### src/rtl/pipe_hazard_ctrl_pkg.sv
// Shared types for the pipeline hazard controller: FSM states, forward-select
// encodings and the destination-tracker entry.
package pipe_hazard_ctrl_pkg;

    // Tracker entries store destinations zero-extended to this width (REG_AW <= 8).
    localparam int TRK_AW = 8;

    typedef enum logic [1:0] {
        ST_RUN   = 2'd0,
        ST_STALL = 2'd1,
        ST_FLUSH = 2'd2
    } haz_state_e;

    localparam logic [1:0] FWD_RF  = 2'd0;
    localparam logic [1:0] FWD_EX  = 2'd1;
    localparam logic [1:0] FWD_MEM = 2'd2;
    localparam logic [1:0] FWD_WB  = 2'd3;

    typedef struct packed {
        logic              valid;
        logic [TRK_AW-1:0] dest;
        logic              wr_en;
        logic              is_load;
    } trk_entry_t;

    function automatic logic entry_hit(trk_entry_t e, logic [TRK_AW-1:0] src, logic used);
        return e.valid & e.wr_en & used & (e.dest == src);
    endfunction

endpackage

### src/rtl/pipe_hazard_ctrl_fwd_match.sv
// pipe_fwd_match: compares one RR source against the ex/mem/wb tracker and
// returns the youngest forwarding source plus an EX-stage load hit.
module pipe_fwd_match
    import pipe_hazard_ctrl_pkg::*;
(
    input  trk_entry_t        i_ex,
    input  trk_entry_t        i_mem,
    input  trk_entry_t        i_wb,
    input  logic [TRK_AW-1:0] i_src,
    input  logic              i_src_used,
    output logic [1:0]        o_fwd_sel,
    output logic              o_load_hit
);

    logic w_hit_ex;
    logic w_hit_mem;
    logic w_hit_wb;
    logic w_unused;

    assign w_hit_ex  = entry_hit(i_ex,  i_src, i_src_used);
    assign w_hit_mem = entry_hit(i_mem, i_src, i_src_used);
    assign w_hit_wb  = entry_hit(i_wb,  i_src, i_src_used);
    assign w_unused  = i_mem.is_load ^ i_wb.is_load;

    // Youngest producer wins.
    always_comb begin
        o_fwd_sel  = FWD_RF;
        o_load_hit = w_hit_ex & i_ex.is_load;
        if (w_hit_ex) begin
            o_fwd_sel = FWD_EX;
        end else if (w_hit_mem) begin
            o_fwd_sel = FWD_MEM;
        end else if (w_hit_wb) begin
            o_fwd_sel = FWD_WB;
        end else begin
            o_fwd_sel = FWD_RF;
        end
    end

endmodule

### src/rtl/pipe_hazard_ctrl.sv
// Load-use stall, branch flush and operand forwarding control for a 5-stage pipe.
// Optional performance counters are enabled with `define HAZ_PERF_CNT_EN.
module pipe_hazard_ctrl
    import pipe_hazard_ctrl_pkg::*;
#(
    parameter int REG_AW    = 3,
    parameter int FLUSH_CYC = 2
) (
    input  logic              clk,
    input  logic              rst,
    input  logic              rr_valid,
    input  logic [REG_AW-1:0] rr_src1,
    input  logic [REG_AW-1:0] rr_src2,
    input  logic              rr_src1_used,
    input  logic              rr_src2_used,
    input  logic [REG_AW-1:0] rr_dest,
    input  logic              rr_wr_en,
    input  logic              rr_is_load,
    input  logic              br_taken,
    output logic              freeze,
    output logic              flush,
    output logic [1:0]        fwd1_sel,
    output logic [1:0]        fwd2_sel
`ifdef HAZ_PERF_CNT_EN
    ,
    output logic [15:0]       stall_cnt,
    output logic [15:0]       flush_cnt
`endif
);

    trk_entry_t r_ex;
    trk_entry_t r_mem;
    trk_entry_t r_wb;
    trk_entry_t w_ex_nxt;
    haz_state_e r_state;
    haz_state_e w_state_nxt;
    logic [2:0] r_flush_cnt;
    logic [2:0] w_flush_cnt_nxt;
    logic [1:0] w_sel1;
    logic [1:0] w_sel2;
    logic       w_ld_hit1;
    logic       w_ld_hit2;
    logic       w_hazard;

    pipe_fwd_match u_match1 (
        .i_ex       (r_ex),
        .i_mem      (r_mem),
        .i_wb       (r_wb),
        .i_src      (TRK_AW'(rr_src1)),
        .i_src_used (rr_src1_used),
        .o_fwd_sel  (w_sel1),
        .o_load_hit (w_ld_hit1)
    );

    pipe_fwd_match u_match2 (
        .i_ex       (r_ex),
        .i_mem      (r_mem),
        .i_wb       (r_wb),
        .i_src      (TRK_AW'(rr_src2)),
        .i_src_used (rr_src2_used),
        .o_fwd_sel  (w_sel2),
        .o_load_hit (w_ld_hit2)
    );

    // A taken branch masks the hazard so freeze and flush are never both high.
    assign w_hazard = (r_state == ST_RUN) & (w_ld_hit1 | w_ld_hit2);
    assign freeze   = w_hazard & ~br_taken;
    assign flush    = br_taken | (r_state == ST_FLUSH);
    assign fwd1_sel = flush ? FWD_RF : w_sel1;
    assign fwd2_sel = flush ? FWD_RF : w_sel2;

    // Next-state, flush counter and incoming EX entry.
    always_comb begin
        w_state_nxt     = r_state;
        w_flush_cnt_nxt = r_flush_cnt;
        w_ex_nxt        = '0;
        if (rr_valid & ~freeze & ~flush) begin
            w_ex_nxt.valid   = 1'b1;
            w_ex_nxt.dest    = TRK_AW'(rr_dest);
            w_ex_nxt.wr_en   = rr_wr_en;
            w_ex_nxt.is_load = rr_is_load;
        end else begin
            w_ex_nxt = '0;
        end
        if (br_taken) begin
            w_state_nxt     = ST_FLUSH;
            w_flush_cnt_nxt = 3'(FLUSH_CYC - 1);
        end else begin
            case (r_state)
                ST_RUN:   w_state_nxt = w_hazard ? ST_STALL : ST_RUN;
                ST_STALL: w_state_nxt = ST_RUN;
                ST_FLUSH: begin
                    if (r_flush_cnt == 3'd0) begin
                        w_state_nxt = ST_RUN;
                    end else begin
                        w_flush_cnt_nxt = r_flush_cnt - 3'd1;
                    end
                end
                default:  w_state_nxt = ST_RUN;
            endcase
        end
    end

    // Tracker shift and FSM state register.
    always_ff @(posedge clk) begin
        if (rst) begin
            r_ex        <= '0;
            r_mem       <= '0;
            r_wb        <= '0;
            r_state     <= ST_RUN;
            r_flush_cnt <= 3'd0;
        end else begin
            r_ex        <= w_ex_nxt;
            r_mem       <= r_ex;
            r_wb        <= r_mem;
            r_state     <= w_state_nxt;
            r_flush_cnt <= w_flush_cnt_nxt;
        end
    end

`ifdef HAZ_PERF_CNT_EN
    logic [15:0] r_stall_cnt;
    logic [15:0] r_flush_ev_cnt;

    // Saturating event counters.
    always_ff @(posedge clk) begin
        if (rst) begin
            r_stall_cnt    <= 16'd0;
            r_flush_ev_cnt <= 16'd0;
        end else begin
            if (freeze && (r_stall_cnt != 16'hFFFF)) begin
                r_stall_cnt <= r_stall_cnt + 16'd1;
            end
            if (br_taken && (r_flush_ev_cnt != 16'hFFFF)) begin
                r_flush_ev_cnt <= r_flush_ev_cnt + 16'd1;
            end
        end
    end

    assign stall_cnt = r_stall_cnt;
    assign flush_cnt = r_flush_ev_cnt;
`endif

endmodule

### config.mk
export PLATFORM = ihp-sg13g2
export DESIGN_NAME = pipe_hazard_ctrl
export DESIGN_NICKNAME = d
export VERILOG_FILES = /design/src/rtl/pipe_hazard_ctrl_pkg.sv /design/src/rtl/pipe_hazard_ctrl_fwd_match.sv /design/src/rtl/pipe_hazard_ctrl.sv
export SDC_FILE = /design/constraint.sdc
export NUM_CORES = 1
export LEC_CHECK = 0
export BUFFER_PORTS_ARGS = -buffer_cell sg13g2_buf_2
export CORE_MARGIN = 18
export CORE_UTILIZATION = 50
export CTS_CLUSTER_SIZE = 8
export DETAILED_ROUTE_END_ITERATION = 6
export PLACE_DENSITY = 0.72
export SYNTH_ARGS = -nofsm -noshare
export SYNTH_HDL_FRONTEND = slang
export SYNTH_HIERARCHICAL = 1
export SYNTH_SLANG_ARGS = --single-unit
### constraint.sdc
create_clock -name clk -period 2.25 [get_ports clk]
set_input_delay 0.225 -clock clk [delete_from_list [all_inputs] [get_ports clk]]
set_output_delay 0.225 -clock clk [all_outputs]
set_load 0.005 [all_outputs]
==> flow_metrics.tcl, run 1 <==
set metrics [dict create \
    cts_tree "built" \
    seqPwrFrac_pct 65.9 \
    final_antenna_net_count 0 \
    layout.nets 279 \
    worst_slack_ns 0.749 \
    vias 1161 \
    initialDrtViolationCount 73 \
    powerDensity_nw_per_um2 227 \
    switching_share_pct 18.3 \
    core_area_sq_um 4870 \
    dpl_cell_area_sq_um 3370 \
    final_cell_mix "tielo (60), xor2_1 (28), buf_2 (22)" \
    final_common_cell "tielo" \
    post-route-period-util_pct 66.7 \
    clk_latency_ns 0.19 \
    hold_violations 0 \
    wl_metal2_microns 2520 \
    start_util_pct 53.4 \
    wl_per_cell_microns 16.3 \
    die_x_microns 108 \
    final.setup.tns_ns 0 \
    drv_slew 0 \
    diodes 0 \
    max_freq_ghz 0.666 \
    drc 0 \
    max_slew.worst_pin.slew_ns 0.164 \
    outcome "finished clean" \
    fin_skew_ns 0.00282 \
    clockBufferDepth 2 \
    die_area_sq_um 11700 \
    drv_fanout 0 \
    postCtsSetupBuffers 0 \
    grt_pass1_vias 1186 \
    crit_fanout 3 \
    finalSetupViolCount 0 \
    cts_sinks 21 \
    yosys_warnings 5 \
    well_tap_count 0 \
    fin_area_sq_um 3460 \
    io_pins 23 \
    clk_root_buffer_cell "buf_4" \
    cts_resized 0 \
    port_buffers 22 \
    p_int_uw 640 \
    grt_max_degree 9 \
    leakagePower_nw 97.3 \
    period_minus_slack_ns 1.50 \
    grt_setup_unrepaired "false" \
    utilization_pct 71.1 \
    min_path_type "input port to register" \
    p_comb_share_pct 12.1 \
    wl_microns 4280 \
    dpl_worst_slack_ns 0.857 \
    htreeDepth 2 \
    rows 18 \
    wl_metal4_microns 88 \
    p_sw_uw 143 \
    critPathLaunchType "register" \
    synth_cells 154 \
    routabilityCongestion 0.488 \
    clk_pin_slew_ns 0.04 \
    cp_data_required_time_ns 2.03 \
    drt_pass1_iterations 4 \
    metal3WireLength_microns 1680 \
    grt_pass1_wl_microns 7050 \
    antenna_found_initial 0 \
    cp.arrival_ns 1.28 \
    grt_use_total_pct 5.50 \
    power_frac_clock_pct 22.0 \
    hold_buffers 0 \
    critPathKind "register to output port" \
    timing.max_cap.violations 0 \
    timing.hold.ws_ns 0.182 \
    grt_overflow 0 \
    final_layout_size_suffix_gt1_share_pct 15.2 \
    hpwl_microns 3660 \
    worst_ir_drop_vdd_uv 2690 \
    syn2layout_area_growth_pct 33.2 \
    cts_buffers 5 \
    viasPerCell 4.41 \
    synth_area_sq_um 2600 \
    end_kind "output port" \
    die_y_microns 108 \
    syn_area_per_cell_sq_um 16.9 \
    maxSlewHeadroom_pct 93.5 \
]
## flip-flops by register name (all words and copies together) (netlist names)
register and flops:
r_ex 6, r_flush_cnt 3, r_state 2, r_wb 5
r_mem 5
## through the flow
stage / total power [mW] / instances
after global routing: 0.819 / 263
after global placement: 0.611 / 255
after detailed placement: 0.612 / 255
final: 0.784 / 263
after CTS: 0.783 / 263
after floorplan: 0.590 / 233
## per-layer routing
layer   track usage [%]  vias to the layer above  part of all wire (%)
Metal1                -                      679                     -
Metal2             15.2                      456                    59
Metal3             7.78                       26                    39
Metal4                0                        0                   2.1
Metal5                0                        -                     0
## power groups by stage
stage | clock (mW) | combinational (mW) | sequential, mW
floorplan | 0 | 0.0676 | 0.522
global placement | 0 | 0.0881 | 0.523
detailed placement | 0 | 0.0895 | 0.523
CTS | 0.178 | 0.0896 | 0.516
global route | 0.196 | 0.106 | 0.516
finish | 0.173 | 0.0947 | 0.517
## path summary, 6_finish.rpt
kind / start / end / slack, ns / cells after the start
min: rr_dest[1] / r_ex[3] / 0.18 / 3
max reg2reg: r_ex[4] / r_ex[2] / 1.05 / 7
min reg2reg: r_mem[10] / r_wb[10] / 0.29 / 1
max: r_ex[4] / freeze / 0.75 / 7
## layout make-up
type                            count  area [sq um]
Timing Repair Buffer               23           207
Clock inverter                      3          16.3
Inverter                           10          54.4
Fill cell                         254          1410
Clock buffer                        5          72.6
Tie cell                           81           588
Multi-Input combinational cell    120          1490
Sequential cell                    21          1030
## worst max-delay path, stage by stage, from the launching register on
cell and delay [ns]:
dfrbpq_1 0.21, xnor2_1 0.10, nand4_1 0.18, nor3_2 0.18, and2_1 0.14, nor2_2 0.06
nor4_1 0.11, buf_2 0.11
Power figures use the tool's default switching activity.
==> run 2: changes to the inputs <==
==> constraint.sdc (replaced) <==
create_clock -name clk -period 1.5 [get_ports clk]
set_input_delay 0.15 -clock clk [delete_from_list [all_inputs] [get_ports clk]]
set_output_delay 0.15 -clock clk [all_outputs]
set_load 0.005 [all_outputs]
==> flow_metrics.tcl, run 2 (synthesized netlist as in run 1, its figures left out) <==
set metrics [dict create \
    outcome "finished clean" \
    path_cells "xnor2_1 > nand4_1 > nor3_2 > and2_1 > nor2_2 > nor4_1 > buf_2" \
    reg2reg_depth 7 \
    hold_buffers 0 \
    grt_pass1_wl_microns 7520 \
    cp_data_required_time_ns 1.35 \
    clk_latency_ns 0.19 \
    wl_per_cell_microns 17.0 \
    clk_root_buffer_cell "buf_4" \
    reg2reg_to "r_ex[2]" \
    rows 18 \
    crit_family "simple AND/OR/NAND/NOR gates" \
    timing.hold.ws_ns 0.108 \
    final_common_cell "tielo" \
    clockBufferDepth 2 \
    wl_microns 4510 \
    largest_reg_flops 6 \
    htreeDepth 2 \
    cp.arrival_ns 1.22 \
    drt_pass1_iterations 4 \
    crit_fanout 3 \
    diodes 0 \
    rrSetupSlack_ns 0.35 \
    end_kind "output port" \
    fin_area_sq_um 3480 \
    routabilityCongestion 0.488 \
    worst_ir_drop_vdd_uv 4620 \
    min_to "r_ex[1]" \
    port_buffers 22 \
    die_y_microns 108 \
    min_path_cells 3 \
    period_minus_slack_ns 1.37 \
    vias 1147 \
    well_tap_count 0 \
    p_total_mw 1.18 \
    drv_slew 0 \
    cts_resized 0 \
    cts_tree "built" \
    hold_violations 0 \
    wl_metal2_microns 2680 \
    grt_pass1_vias 1212 \
    initialDrtViolationCount 44 \
    wl_metal4_microns 108 \
    maxSlewHeadroom_pct 93.5 \
    final-seq-area_sq_um 1030 \
    r2r-start "r_ex[4]" \
    final_layout_size_suffix_gt1_share_pct 15.0 \
    leakagePower_nw 97.2 \
    multi_input_area_sq_um 1490 \
    slowest_delay_ns 0.21 \
    largest_register "r_ex" \
    crit_buf_inv 1 \
    critPathKind "register to output port" \
    core_area_sq_um 4870 \
    powerDensity_nw_per_um2 338 \
    critPathLaunchType "register" \
    io_pins 23 \
    viasPerCell 4.31 \
    grt_use_total_pct 5.74 \
    metal3WireLength_microns 1730 \
    antenna_found_initial 0 \
    finalSetupViolCount 0 \
    hold_path_startpoint "rr_wr_en" \
    drv_fanout 0 \
    die_x_microns 108 \
    cp_slowest_cell "dfrbpq_1" \
    final_cell_mix "tielo (60), xor2_1 (28), buf_2 (22)" \
    fill_cells 246 \
    clk_pin_slew_ns 0.04 \
    start_util_pct 53.4 \
    grt_max_degree 9 \
    timing.max_cap.violations 0 \
    cts_sinks 21 \
    cts_buffers 5 \
    hpwl_microns 3720 \
    max_slew.worst_pin.slew_ns 0.162 \
    post-route-period-util_pct 91.3 \
    min_path_type "input port to register" \
    final.setup.tns_ns 0 \
    dpl_cell_area_sq_um 3370 \
    fin_skew_ns 0.00494 \
    top_regs "r_ex x6, r_mem x5, r_wb x5" \
    utilization_pct 71.6 \
    final_antenna_net_count 0 \
    layout.nets 282 \
    syn2layout_area_growth_pct 34.0 \
    max_freq_ghz 0.730 \
    die_area_sq_um 11700 \
    grt_overflow 0 \
    drc 0 \
]
run 2: layout make-up:
cell class,instances,share of cell area [%]
timing repair buffer,26,6.57
inverter,10,1.56
sequential,21,29.5
multi-input combinational,120,42.9
tie,81,16.9
clock inverter,3,0.469
clock buffer,5,2.08
run 2: repair_timing:
item | 4_1_cts | 5_1_grt
endpoints found under the hold margin | 0 | 0
endpoints found under the setup margin | 0 | 1
setup buffers | 0 | 3
run 2: metrics by stage:
stage	cells	setup slack [ns]
floorplan	233	0.517
global placement	255	0.280
detailed placement	255	0.251
CTS	263	0.0799
global route	266	-0.0194
finish	266	0.131
run 2: worst max-delay path by stage:
stage | slack (ns) | from | endpoint | depth (start not counted)
after floorplan | 0.52 | r_ex[4] | r_ex[0] | 7
after global placement | 0.28 | rr_src1[2] | freeze | 8
after detailed placement | 0.25 | rr_src1[2] | freeze | 8
after CTS | 0.08 | r_ex[4] | freeze | 7
after global routing | -0.02 | r_ex[4] | freeze | 7
final | 0.13 | r_ex[4] | freeze | 7
run 2: where the power goes:
group	total, mW	switching, mW	internal, mW
clock	0.257	0.129	0.129
combinational	0.144	0.0815	0.0626
sequential	0.775	0.00614	0.769
total	1.18	0.216	0.960
run 2: layer usage:
layer   vias up  part of all wire [%]  GRT usage, %
Metal1      681                     -             -
Metal2      452                    59          15.8
Metal3       14                    38          8.17
Metal4        0                   2.4             0
Metal5        -                     0             0
run 2: worst register-to-register path, delay by kind of cell, from the launching register on:
family / cells / stage delay, ns
simple gates: 5 / 0.58
xor+xnor: 1 / 0.11
compound gates: 1 / 0.14
flops: 1 / 0.21
==> run 3: changes to the inputs <==
--- a/config.mk
+++ b/config.mk
@@ -6,7 +6,7 @@
 export NUM_CORES = 1
 export LEC_CHECK = 0
 export BUFFER_PORTS_ARGS = -buffer_cell sg13g2_buf_2
-export CORE_MARGIN = 18
+export CORE_MARGIN = 20
 export CORE_UTILIZATION = 50
 export CTS_CLUSTER_SIZE = 8
 export DETAILED_ROUTE_END_ITERATION = 6
==> flow_metrics.tcl, run 3 (synthesized netlist as in run 1, its figures left out) <==
set metrics [dict create \
    outcome "finished clean" \
    clk_latency_ns 0.19 \
    grt_pass1_wl_microns 6860 \
    wl_microns 4190 \
    antenna_found_initial 0 \
    period_minus_slack_ns 1.39 \
    r2r-start "r_ex[4]" \
    slowest_delay_ns 0.21 \
    top_regs "r_ex x6, r_mem x5, r_wb x5" \
    final_layout_size_suffix_gt1_share_pct 15.1 \
    grt_use_total_pct 5.06 \
    start_util_pct 53.4 \
    timing.max_cap.violations 0 \
    syn2layout_area_growth_pct 33.7 \
    path_cells "xnor2_1 > nand4_1 > nor3_2 > and2_1 > nor2_2 > nor4_1 > buf_2" \
    final_common_cell "tielo" \
    use_metal4_pct 0 \
    grtUsagemetal2_pct 14.2 \
    grt_max_degree 9 \
    well_tap_count 0 \
    fill_cells 235 \
    critPathKind "register to output port" \
    hpwl_microns 3600 \
    clockBufferDepth 2 \
    cts_sinks 21 \
    max_freq_ghz 0.719 \
    final_cell_mix "tielo (60), xor2_1 (28), buf_2 (22)" \
    cp_data_required_time_ns 1.35 \
    min_path_type "input port to register" \
    min_path_cells 3 \
    use_metal3_pct 7.01 \
    rrSetupSlack_ns 0.38 \
    port_buffers 22 \
    worst_ir_drop_vdd_uv 3300 \
    busiest_layer "Metal2" \
    grt_pass1_vias 1162 \
    reg2reg_to "r_ex[2]" \
    largest_register "r_ex" \
    drv_fanout 0 \
    cp_slowest_cell "dfrbpq_1" \
    utilization_pct 71.4 \
    max_slew.worst_pin.slew_ns 0.164 \
    dpl_cell_area_sq_um 3370 \
    layout.nets 281 \
    wl_per_cell_microns 15.8 \
    initialDrtViolationCount 55 \
    finalSetupViolCount 0 \
    dpl_worst_slack_ns 0.215 \
    p_total_mw 1.17 \
    fin_skew_ns 0.00363 \
    min_to "r_ex[3]" \
    cp.arrival_ns 1.24 \
    post-route-period-util_pct 92.8 \
    drt_pass1_iterations 4 \
    io_pins 23 \
    hold_path_startpoint "rr_dest[1]" \
    hold_violations 0 \
    crit_fanout 3 \
    stdcell_count 265 \
    cts_resized 0 \
    worst_slack_ns 0.108 \
    diodes 0 \
    routabilityCongestion 0.505 \
    end_kind "output port" \
    maxSlewHeadroom_pct 93.5 \
    die_x_microns 112 \
    die_y_microns 112 \
    drc 0 \
    critPathLaunchType "register" \
    cts_buffers 5 \
    htreeDepth 2 \
    clk_root_buffer_cell "buf_4" \
    die_area_sq_um 12600 \
    hold_buffers 0 \
    drv_slew 0 \
    timing.hold.ws_ns 0.106 \
    dpl.cell_count 255 \
    final.setup.tns_ns 0 \
    final_antenna_net_count 0 \
    reg2reg_depth 7 \
    rows 18 \
    powerDensity_nw_per_um2 336 \
    cts_tree "built" \
    largest_reg_flops 6 \
    clk_pin_slew_ns 0.04 \
    grt_overflow 0 \
    leakagePower_nw 101 \
    postCtsSetupBuffers 0 \
    vias 1149 \
    fin_area_sq_um 3470 \
    core_area_sq_um 4870 \
    viasPerCell 4.34 \
]
## run 3: report_power, final
group / internal, mW / switching (mW) / total [mW]
clock network: 0.129 / 0.123 / 0.252
logic: 0.0626 / 0.0785 / 0.141
registers: 0.769 / 0.00584 / 0.775
## run 3: worst max-delay path by stage
stage,from,endpoint,cells past startpoint
final,r_ex[4],freeze,7
after global routing,r_ex[4],freeze,7
after CTS,r_ex[4],freeze,7
after detailed placement,rr_src1[2],freeze,8
after global placement,rr_src1[2],freeze,8
after floorplan,r_ex[4],r_ex[0],7
## run 3: critical path: cells and delay by family (launching register included)
kind	cells	cell delay, ns
flip-flops	1	0.21
buffers and inverters	1	0.13
XOR/XNOR	1	0.10
AND/OR/NAND/NOR	5	0.61
## run 3: cell type report
cell class / instances / area, sq um / area share [%]
clock buffers: 5 / 72.6 / 2.09
clock inverters: 3 / 16.3 / 0.470
inverters: 10 / 54.4 / 1.57
multi-input cells: 120 / 1490 / 43.0
flip-flops and latches: 21 / 1030 / 29.6
tie cells: 81 / 588 / 16.9
repair buffers: 25 / 221 / 6.37
## run 3: metal layers
metal | vias to the layer above | wire length (microns)
Metal3 | 20 | 1680
Metal5 | - | 0
Metal1 | 676 | -
Metal4 | 0 | 92
Metal2 | 453 | 2420
